File: config.mk
export PLATFORM = asap7
export DESIGN_NAME = gb_timer
export DESIGN_NICKNAME = d
export VERILOG_FILES = /design/src/rtl/gb_timer.sv
export SDC_FILE = /design/constraint.sdc
export NUM_CORES = 1
export LEC_CHECK = 0
export BUFFER_PORTS_ARGS = -buffer_cell BUFx2_ASAP7_75t_R
export CORE_MARGIN = 1.5
export CORE_UTILIZATION = 59
export CORNER = BC
export DETAILED_ROUTE_END_ITERATION = 10
export PLACE_DENSITY = 0.95
export SLEW_MARGIN = 20
export SYNTH_ARGS = -nofsm -noshare
export SYNTH_HDL_FRONTEND = slang
export SYNTH_SLANG_ARGS = --single-unit
File: constraint.sdc
# times in ps, capacitances in fF
create_clock -name clk_in -period 630 [get_ports clk_in]
set_input_delay 63 -clock clk_in [delete_from_list [all_inputs] [get_ports clk_in]]
set_output_delay 63 -clock clk_in [all_outputs]
set_load 5 [all_outputs]
File: src/rtl/gb_timer.sv
// ---------------------------------------------------------------------------
// gb_timer
//
// Game Boy style programmable timer. TIMA counts falling edges of a tick
// derived from one tap of the upstream system counter (gated by TAC enable).
// On overflow TIMA reloads from TMA and a one-cycle interrupt pulse is raised.
//
// Build option:
//   GB_TIMER_RELOAD_DELAY_EN  defined   : overflow leaves TIMA at 0x00 for one
//                                         cycle (RELOAD state), then loads TMA
//                                         and pulses irq_out. A TIMA write in
//                                         that cycle cancels the reload.
//                             undefined : overflow loads TMA and pulses
//                                         irq_out on the same edge.
//
// Ports:
//   clk_in        in   system clock, rising edge
//   rst_in        in   asynchronous active-high reset
//   div_count_in  in   free-running system count (DIV_WIDTH >= 16)
//   div_rst_out   out  one-cycle pulse clearing the upstream counter
//   wr_en_in      in   register write strobe
//   addr_in       in   0=DIV 1=TIMA 2=TMA 3=TAC
//   wr_data_in    in   write data
//   rd_data_out   out  combinational read data for addr_in
//   irq_out       out  one-cycle overflow interrupt
// ---------------------------------------------------------------------------
module gb_timer #(
    // Width of the upstream counter; values below 16 are not supported.
    parameter int DIV_WIDTH = 16
) (
    input  logic                 clk_in,
    input  logic                 rst_in,
    input  logic [DIV_WIDTH-1:0] div_count_in,
    output logic                 div_rst_out,
    input  logic                 wr_en_in,
    input  logic [1:0]           addr_in,
    input  logic [7:0]           wr_data_in,
    output logic [7:0]           rd_data_out,
    output logic                 irq_out
);

    typedef enum logic [1:0] {
        REG_DIV  = 2'd0,
        REG_TIMA = 2'd1,
        REG_TMA  = 2'd2,
        REG_TAC  = 2'd3
    } reg_sel_e;

`ifdef GB_TIMER_RELOAD_DELAY_EN
    typedef enum logic {
        IDLE   = 1'b0,
        RELOAD = 1'b1
    } state_e;

    state_e state_q, state_d;
`endif

    logic [7:0] tima_q, tima_d;
    logic [7:0] tma_q, tma_d;
    logic [2:0] tac_q, tac_d;
    logic       tick_q;
    logic       irq_q, irq_d;
    logic       div_rst_q, div_rst_d;

    logic       tap;
    logic       tick;
    logic       fall;
    logic       wr_tima;
    logic [7:0] tima_inc;

    // Only a handful of counter bits are observed; the rest are intentionally
    // ignored.
    logic       unused_div_bits;
    assign unused_div_bits = ^div_count_in;

    // -----------------------------------------------------------------------
    // Tick generation
    // -----------------------------------------------------------------------
    // NOTE: every signal assigned in a combinational block gets a default
    // before any branch, so no path leaves it unassigned and no latch appears.
    always_comb begin
        tap = 1'b0;
        case (tac_q[1:0])
            2'b00:   tap = div_count_in[9];
            2'b01:   tap = div_count_in[3];
            2'b10:   tap = div_count_in[5];
            default: tap = div_count_in[7];
        endcase
    end

    assign tick = tac_q[2] & tap;

    // A falling tick is seen whatever caused it: counter reset, disable, or a
    // rate change all count, matching the original hardware's glitch.
    assign fall    = tick_q & ~tick;
    assign wr_tima = wr_en_in && (addr_in == REG_TIMA);
    assign tima_inc = tima_q + 8'd1;

    // -----------------------------------------------------------------------
    // Next-state logic
    // -----------------------------------------------------------------------
    always_comb begin
        tma_d     = tma_q;
        tac_d     = tac_q;
        tima_d    = tima_q;
        irq_d     = 1'b0;
        div_rst_d = 1'b0;
`ifdef GB_TIMER_RELOAD_DELAY_EN
        state_d   = state_q;
`endif

        // DIV is not stored here; a write only asks upstream to clear.
        if (wr_en_in && (addr_in == REG_DIV)) div_rst_d = 1'b1;
        if (wr_en_in && (addr_in == REG_TMA)) tma_d     = wr_data_in;
        if (wr_en_in && (addr_in == REG_TAC)) tac_d     = wr_data_in[2:0];

`ifdef GB_TIMER_RELOAD_DELAY_EN
        case (state_q)
            IDLE: begin
                // A CPU write beats a coincident increment.
                if (wr_tima) begin
                    tima_d = wr_data_in;
                end else if (fall) begin
                    if (tima_q == 8'hFF) begin
                        tima_d  = 8'h00;
                        state_d = RELOAD;
                    end else begin
                        tima_d = tima_inc;
                    end
                end
            end
            RELOAD: begin
                state_d = IDLE;
                if (wr_tima) begin
                    // Written value sticks; reload and interrupt are cancelled.
                    tima_d = wr_data_in;
                end else begin
                    // tma_d so a TMA write in this same cycle is picked up.
                    tima_d = tma_d;
                    irq_d  = 1'b1;
                end
            end
            default: state_d = IDLE;
        endcase
`else
        if (wr_tima) begin
            tima_d = wr_data_in;
        end else if (fall) begin
            if (tima_q == 8'hFF) begin
                tima_d = tma_d;
                irq_d  = 1'b1;
            end else begin
                tima_d = tima_inc;
            end
        end
`endif
    end

    // -----------------------------------------------------------------------
    // State registers
    // -----------------------------------------------------------------------
    // NOTE: sequential state uses non-blocking assignments so every flop
    // samples pre-edge values regardless of statement order.
    always_ff @(posedge clk_in or posedge rst_in) begin
        if (rst_in) begin
            tima_q    <= 8'h00;
            tma_q     <= 8'h00;
            tac_q     <= 3'b000;
            tick_q    <= 1'b0;
            irq_q     <= 1'b0;
            div_rst_q <= 1'b0;
`ifdef GB_TIMER_RELOAD_DELAY_EN
            state_q   <= IDLE;
`endif
        end else begin
            tima_q    <= tima_d;
            tma_q     <= tma_d;
            tac_q     <= tac_d;
            tick_q    <= tick;
            irq_q     <= irq_d;
            div_rst_q <= div_rst_d;
`ifdef GB_TIMER_RELOAD_DELAY_EN
            state_q   <= state_d;
`endif
        end
    end

    // -----------------------------------------------------------------------
    // Outputs
    // -----------------------------------------------------------------------
    always_comb begin
        rd_data_out = 8'h00;
        case (addr_in)
            REG_DIV:  rd_data_out = div_count_in[15:8];
            REG_TIMA: rd_data_out = tima_q;
            REG_TMA:  rd_data_out = tma_q;
            default:  rd_data_out = {5'b11111, tac_q};
        endcase
    end

    assign irq_out     = irq_q;
    assign div_rst_out = div_rst_q;

endmodule

==> flow_summary.ini, run 1 <==
[outcome]
run_status = complete, no violations

[sta]
relSlewSlack = 0.569
fin_tns_setup_ps = 0
drv_slew = 0
tightestPinTransition_ps = 138
worst_clock_skew_ps = 2.74
period_share = 0.461
fmax_ghz = 3.45
grt_setup_unrepaired = false
setup_viol = 0
fin_crit_ps = 290
final_hold_viol_count = 0

[die]
start_util = 0.628
die_area_um2 = 86.3
die_width_um = 9.29
ios = 39
row_count = 22
core-area_um2 = 37.2
die_h_um = 9.29

[finish]
fill_cells = 199
final_cell_mix = 36 x BUFx2, 27 x INVx1, 22 x DFFASRHQNx1, 22 x TIEHIx1, 12 x AO21x1
nets = 253
final_common_cell = BUFx2
n_antenna_cell = 0
area_growth_pct = 17.9
drive_above_1_share = 0.351

[worst_hold_path]
hp-start = wr_data_in[2]
hold_path_class = input port to flop
hold_depth = 2
worstHoldEndpoint = tac_q[2]$_DFFE_PP0P_

[place]
gp_congestion = 0.483
io_buffers = 33
dp_hpwl_um = 365

[cts]
clock_sinks = 22
clock_tree.buffer_depth = 2
h-tree-depth = 1
cts_made_buffers = 3
clkLatencyLatePin_ps = 34
cts_setup_buffers = 0
cts_resized = 0
root_buffer = BUFx2
path_clk_slew_ps = 26
cts_tree = built
cts_hold_buf = 0

[routing]
wire_per_inst_um = 1.78
m2_length_um = 164
vias = 1784
antenna_left = 0
drc = 0
drt_iter0_drc = 50
wl_um = 474
drt_first_pass_iters = 4
wl_m4_um = 58
viasPerCell = 6.71
m3_wirelength_um = 237

[power_and_ir_drop]
leakagePower_nw = 12.7
total_power_uw = 197
power_density_mw_per_mm2 = 7140
ir_worst_vdd_uv = 2210

[synthesis]
postSynthCellCount = 174
synth_top_area_cell = DFFASRHQNx1
yosys.area.top_type_share = 0.357
synth_area_um2 = 23.4
synth_seq_cells = 22
yosys-top-cells-area = DFFASRHQNx1 36%, INVx1 5.1%, OA211x2 5.0%
ys_types = 30
syn_area_per_cell_um2 = 0.134
yosys_warnings = 1
yosysSeqAreaShare = 0.357

[critical_path]
reg2reg_depth = 5
rrSetupSlack_ps = 402
cp_max_fo = 20
crit_type = input port to output pin
worst_setup_path_start_kind = input port
crit_required_ps = 567
worstPathArrival_ps = 227
endpoint_kind = output pin
r2r-start = tima_q[0]$_DFFE_PP0P_
r2r-end = tima_q[2]$_DFFE_PP0P_

[global_routing]
grt_usage = 0.0685
grt_pass1_vias = 1728
grt_pass1_wl_um = 782
grt_overflow = 0
grt_max_degree = 23

[job]
drv_cap = 0
## cell type report
type	instances	area [µm²]	share of cell area
multi-input cells	115	13.1	0.477
flip-flops and latches	22	8.34	0.303
repair buffers	33	2.41	0.0874
well taps	44	1.28	0.0466
inverters	27	1.18	0.0429
tie cells	22	0.962	0.0350
clock buffers	3	0.219	0.00794
## logic make-up (layout without fill, tap and decap cells)
| logic type | count (synthesis) | in the layout | synth area share |
|---|---|---|---|
| AOI/OAI and AO/OA | 58 | 58 | 0.333 |
| and+or+nand+nor | 56 | 56 | 0.222 |
| buffers and inverters | 36 | 63 | 0.0787 |
| DFF | 22 | 22 | 0.357 |
| other | 1 | 22 | 0.00187 |
| xor gates and xnor gates | 1 | 1 | 0.00687 |
## worst max path at each step
stage	start	end	slack, ps
after floorplan	addr_in[0]	rd_data_out[1]	377
after global placement	addr_in[0]	rd_data_out[5]	343
after detailed placement	addr_in[0]	rd_data_out[6]	342
after CTS	addr_in[0]	rd_data_out[6]	342
after global routing	addr_in[0]	rd_data_out[5]	333
final	addr_in[0]	rd_data_out[5]	340
## metal layers
| metal | track usage | vias up | share of wire |
|---|---|---|---|
| M1 | - | 686 | - |
| M2 | 0.144 | 959 | 0.35 |
| M5 | 0.0193 | 0 | 0.032 |
| M6 | 0 | 0 | 0 |
| M3 | 0.141 | 122 | 0.50 |
| M4 | 0.0289 | 17 | 0.12 |
| M7 | 0 | - | 0 |
## registers in the layout (all words and copies together) (netlist names)
signal       cells
tac_q            3
irq_out          1
tma_q            8
div_rst_out      1
tima_q           8
tick_q           1
## cells in the mapped netlist, drive strengths merged
library cell  instances
NOR2                 11
AND2                 11
AOI211                5
NAND2                 9
AND3                  6
OR3                   7
OA31                  3
XNOR2                 1
AOI221                1
TIEHI                 1
OA211                10
AOI21                 8
OR4                   2
OR2                   2
AO21                 12
OAI21                 2
NOR3                  1
AO31                  2
AOI22                 5
OA222                 2
DFFASRHQN            22
OA22                  1
BUF                   9
INV                  27
OA21                  5
AO211                 2
AND4                  6
OR5                   1
## worst max-delay path: stages
cell and delay, ps:
BUFx2 28, INVx1 60, AND2x2 38, AOI22x1 10, BUFx2 24
## stage by stage
step | hold WS (ps) | setup WS, ps | cells | utilization | instance area [µm²]
after floorplan | 45.8 | 377 | 195 | - | 24.3
after global placement | 47.9 | 343 | 263 | 0.734 | 27.3
after detailed placement | 49.7 | 342 | 263 | 0.734 | 27.3
after CTS | 41.4 | 342 | 266 | 0.740 | 27.5
after global routing | 41.1 | 333 | 266 | 0.740 | 27.5
final | 41.4 | 340 | 266 | 0.740 | 27.5
## power by group
part / switching, mW / internal, mW / total (mW)
Clock: 0.0152 / 0.00655 / 0.0218
Combinational: 0.0452 / 0.0462 / 0.0915
Sequential: 0.0183 / 0.0651 / 0.0834
Total: 0.0788 / 0.118 / 0.197
Power figures use the tool's default switching activity.
==> run 2: changes to the inputs <==
--- a/config.mk
+++ b/config.mk
@@ -7,10 +7,10 @@
 export LEC_CHECK = 0
 export BUFFER_PORTS_ARGS = -buffer_cell BUFx2_ASAP7_75t_R
 export CORE_MARGIN = 1.5
-export CORE_UTILIZATION = 59
+export CORE_UTILIZATION = 55
 export CORNER = BC
 export DETAILED_ROUTE_END_ITERATION = 10
-export PLACE_DENSITY = 0.95
+export PLACE_DENSITY = 0.92
 export SLEW_MARGIN = 20
 export SYNTH_ARGS = -nofsm -noshare
 export SYNTH_HDL_FRONTEND = slang
==> constraint.sdc (replaced) <==
# times in ps, capacitances in fF
create_clock -name clk_in -period 300 [get_ports clk_in]
set_input_delay 30 -clock clk_in [delete_from_list [all_inputs] [get_ports clk_in]]
set_output_delay 30 -clock clk_in [all_outputs]
set_load 5 [all_outputs]
==> run 2 against run 1 <==
Largest cell class unchanged. Clock skew about the same. Hold slack lost 33 ps. Global-route usage fell by 0.24 points.
==> flow_summary.ini, run 2 (same netlist as run 1, synthesis figures left out) <==
[outcome]
run_status = complete, no violations

[sta]
grt_setup_unrepaired = false
relSlewSlack = 0.577
fin_crit_ps = 228
period_share = 0.759
final_hold_viol_count = 0
worst_clock_skew_ps = 2.69
fin_tns_setup_ps = 0
drv_slew = 0
setup_viol = 0
tightestPinTransition_ps = 135
fmax_ghz = 4.39

[routing]
viasPerCell = 6.51
drt_iter0_drc = 35
drt_first_pass_iters = 3
vias = 1757
antenna_left = 0
drc = 0
wl_m4_um = 59
m3_wirelength_um = 226
wire_per_inst_um = 1.76
wl_um = 474
m2_length_um = 168

[critical_path]
cpMostUsedCell = OR3x2
cp-endpoint = tima_q[2]$_DFFE_PP0P_
critPathMaxStageDelay_ps = 60
path_delay_family = simple AND/OR/NAND/NOR gates
rrSetupSlack_ps = 72
r2r-start = tima_q[0]$_DFFE_PP0P_
reg2reg_depth = 5
cp_cell_sequence = OR5x1 -> OR3x2 -> OR3x2 -> OA222x2 -> AOI211x1
worstPathArrival_ps = 251
path_buf_inv = 0
slowest_stage = DFFASRHQNx1
cp_num_cells = 5
startpoint = tima_q[0]$_DFFE_PP0P_
cp_max_fo = 7
r2r-end = tima_q[2]$_DFFE_PP0P_
crit_type = flop to flop
crit_required_ps = 324
endpoint_kind = flop
worst_setup_path_start_kind = flop

[global_routing]
grt_pass1_vias = 1687
grt_overflow = 0
grt_pass1_wl_um = 766
grt_usage = 0.0662
grt_max_degree = 23

[job]
drv_cap = 0

[die]
die_h_um = 9.52
die_width_um = 9.52
ios = 39
row_count = 23
core-area_um2 = 40.2
die_area_um2 = 90.6
start_util = 0.580

[place]
io_buffers = 33
place_area_um2 = 27.5
gp_congestion = 0.497
dpl.cell_count = 267
dp_hpwl_um = 370

[worst_hold_path]
hold_path_class = input port to flop

[cts]
cts_made_buffers = 3
clock_tree.buffer_depth = 2
cts_hold_buf = 0
path_clk_slew_ps = 26
h-tree-depth = 1
cts_tree = built
cts_resized = 0
clock_sinks = 22
cts_setup_buffers = 0
clkLatencyLatePin_ps = 35
root_buffer = BUFx2

[power_and_ir_drop]
ir_worst_vdd_uv = 4610
p_comb_frac = 0.464
leakagePower_nw = 12.8
power.share.clock = 0.112
p_int_uw = 248
power_density_mw_per_mm2 = 14900
switchingPower_uw = 165
p_seq_frac = 0.423
p_sw_frac = 0.399

[finish]
final_cell_mix = 36 x BUFx2, 27 x INVx1, 22 x DFFASRHQNx1, 22 x TIEHIx1, 12 x AO21x1
postLayoutCellArea_um2 = 27.8
drive_above_1_share = 0.357
nets = 255
area_growth_pct = 18.9
final-instance-count-excl-fill = 270
reg.largest.list = tima_q (8), tma_q (8), tac_q (3)
final_common_cell = BUFx2
n_antenna_cell = 0
==> run 2: changes by cell type in the layout (fill, tap and decap cells not counted) <==
| cell | delta |
|---|---|
| BUFx3 | +2 |
==> run 2: metal layers <==
layer  global-route usage  part of all wire  vias up
M7                      0                 0        -
M6                      0                 0        0
M5                 0.0241             0.040        0
M4                 0.0219              0.12       16
M3                  0.135              0.48      105
M2                  0.141              0.35      946
M1                      -                 -      690
==> run 2: worst min path at each step <==
stage | depth (start not counted) | slack, ps | to | startpoint
6_report | 2 | 8 | tac_q[2]$_DFFE_PP0P_ | wr_data_in[2]
5_1_grt | 2 | 7 | tac_q[2]$_DFFE_PP0P_ | wr_data_in[2]
4_1_cts | 3 | 8 | tima_q[1]$_DFFE_PP0P_ | wr_data_in[1]
3_5_place_dp | 3 | 48 | tima_q[1]$_DFFE_PP0P_ | wr_data_in[1]
3_3_place_gp | 2 | 48 | tac_q[2]$_DFFE_PP0P_ | wr_data_in[2]
2_1_floorplan | 2 | 32 | tima_q[1]$_DFFE_PP0P_ | wr_data_in[1]
==> run 2: power by group through the flow <==
stage / combinational (mW) / sequential (mW) / clock [mW]
5_1_grt: 0.200 / 0.177 / 0.0493
2_1_floorplan: 0.166 / 0.171 / 0
6_report: 0.192 / 0.175 / 0.0463
3_5_place_dp: 0.191 / 0.177 / 0
4_1_cts: 0.192 / 0.174 / 0.0465
3_3_place_gp: 0.189 / 0.177 / 0
==> run 2: cell type report <==
type                       instances  area [µm²]
tie                               22       0.962
timing repair buffer              35        2.58
clock buffer                       3       0.219
multi-input combinational        115        13.1
tap                               46        1.34
fill                             209        12.5
inverter                          27        1.18
sequential                        22        8.34
==> run 2: worst reg2reg max path: stages, from the launching register on <==
cell,delay (ps)
DFFASRHQNx1,60
OR5x1,49
OR3x2,33
OR3x2,36
OA222x2,28
AOI211x1,11
==> run 2: per-stage QoR <==
stage	power [mW]	util	setup slack (ps)	hold WS, ps
3_3_place_gp	0.365	0.684	79.2	47.6
6_report	0.413	0.690	72.4	8.08
2_1_floorplan	0.337	-	89.1	31.8
4_1_cts	0.413	0.690	73.9	7.85
5_1_grt	0.427	0.690	70.1	6.99
3_5_place_dp	0.369	0.684	76.6	48.1
==> run 3: changes to the inputs <==
==> constraint.sdc (replaced) <==
# times in ps, capacitances in fF
create_clock -name clk_in -period 230 [get_ports clk_in]
set_input_delay 23 -clock clk_in [delete_from_list [all_inputs] [get_ports clk_in]]
set_output_delay 23 -clock clk_in [all_outputs]
set_load 5 [all_outputs]
==> run 3 against run 2 <==
First-iteration DRC count increased by 17%. Highest routed layer unchanged. Total power increased by 40%. Combinational power increased by 44%. Design area increased by 3.3%. Non-clock buffer count increased by 9. Register-to-register slack got worse by 55 ps. Core utilization increased by 2.3 points. Clock power increased by 79%. Critical path depth unchanged. Largest cell class unchanged.
==> flow_summary.ini, run 3 (same netlist as run 1, synthesis figures left out) <==
[sta]
setup_viol = 0
worst_clock_skew_ps = 3.41
fmax_ghz = 4.70
relSlewSlack = 0.575
tightestPinTransition_ps = 136
grt_setup_unrepaired = false
period_share = 0.925
fin_crit_ps = 213
drv_slew = 0
worst_slack_ps = 17.2
final_hold_viol_count = 0
fin_tns_setup_ps = 0

[routing]
m3_wirelength_um = 235
drt_iter0_drc = 41
viasPerCell = 6.50
vias = 1821
wire_per_inst_um = 1.70
drt_first_pass_iters = 4
wl_um = 475
m2_length_um = 167
drc = 0
wl_m4_um = 56
antenna_left = 0

[die]
start_util = 0.580
die_area_um2 = 90.6
row_count = 23
core-area_um2 = 40.2
die_width_um = 9.52
ios = 39
die_h_um = 9.52

[place]
gp_congestion = 0.498
dpl.cell_count = 273
place_ws_ps = 23.3
dp_hpwl_um = 370
io_buffers = 33

[cts]
clock_sinks = 22
cts_hold_buf = 1
cts_resized = 0
cts_setup_buffers = 0
h-tree-depth = 1
clkLatencyLatePin_ps = 36
cts_tree = built
path_clk_slew_ps = 29
clock_tree.buffer_depth = 2
root_buffer = BUFx2
cts_made_buffers = 3

[global_routing]
grt_max_degree = 23
grt_pass1_vias = 1716
grt_pass1_wl_um = 769
grt_usage = 0.0660
grt_overflow = 0

[finish]
drive_above_1_share = 0.385
reg.largest.list = tima_q (8), tma_q (8), tac_q (3)
post-route-util = 0.713
fill_cells = 228
n_antenna_cell = 0
area_growth_pct = 22.8
nets = 264
final-instance-count-excl-fill = 280
final_common_cell = BUFx2
final_cell_mix = 39 x BUFx2, 27 x INVx1, 22 x DFFASRHQNx1, 22 x TIEHIx1, 12 x AO21x1

[power_and_ir_drop]
switchingPower_uw = 220
p_seq_frac = 0.376
power.share.clock = 0.144
leakagePower_nw = 13.6
power_density_mw_per_mm2 = 20100
p_sw_frac = 0.382
p_int_uw = 357
ir_worst_vdd_uv = 6150
p_comb_frac = 0.481

[critical_path]
crit_type = flop to flop
startpoint = tima_q[3]$_DFFE_PP0P_
endpoint_kind = flop
r2r-start = tima_q[3]$_DFFE_PP0P_
crit_required_ps = 253
worst_setup_path_start_kind = flop
cp_max_fo = 7
worstPathArrival_ps = 235
rrSetupSlack_ps = 17

[worst_hold_path]
hold_path_class = input port to flop
hp-start = wr_data_in[5]

[job]
drv_cap = 0

[outcome]
run_status = complete, no violations
run 3: power by group through the flow:
stage	Combinational, mW	Sequential [mW]	Clock [mW]
final	0.277	0.217	0.0831
after detailed placement	0.275	0.221	0
after global routing	0.290	0.220	0.0862
after CTS	0.277	0.217	0.0835
after floorplan	0.216	0.223	0
after global placement	0.273	0.220	0
run 3: cell type report:
cell class	instances	area, µm²	area share
multi-input combinational	115	13.1	0.458
sequential	22	8.34	0.291
timing repair buffer	44	3.32	0.116
tap	46	1.34	0.0468
inverter	27	1.18	0.0412
tie	22	0.962	0.0336
clock buffer	4	0.394	0.0137
run 3: metal layers:
layer	GRT usage	part of all wire	vias up
M1	-	-	709
M2	0.143	0.35	985
M3	0.136	0.49	109
M4	0.0214	0.12	18
M5	0.0194	0.034	0
M6	0	0	0
M7	0	0	-
run 3: worst paths after layout:
check                                              to  cells after the start
worst max-delay path            tima_q[2]$_DFFE_PP0P_                      5
worst min-delay path               tma_q[5]$_DFF_PP0_                      3
worst max register to register  tima_q[2]$_DFFE_PP0P_                      5
worst min register to register  tima_q[4]$_DFFE_PP0P_                      1
max in group asynchronous          tma_q[2]$_DFF_PP0_                      2
min in group asynchronous       tima_q[1]$_DFFE_PP0P_                      2
run 3: worst max-delay path, cell delays in order, from the launching register on:
cell	delay, ps
DFFASRHQNx1	57
OR5x1	39
OR3x2	30
OR3x2	35
OA222x2	27
AOI211x1	10
run 3: through the flow:
step / area (µm²) / hold slack [ps] / power, mW
after floorplan: 24.3 / 24.8 / 0.439
after global placement: 28.1 / 40.5 / 0.493
after detailed placement: 28.1 / 41.2 / 0.496
after CTS: 28.5 / 0.111 / 0.577
after global routing: 28.7 / 1.94 / 0.596
final: 28.7 / 2.46 / 0.577
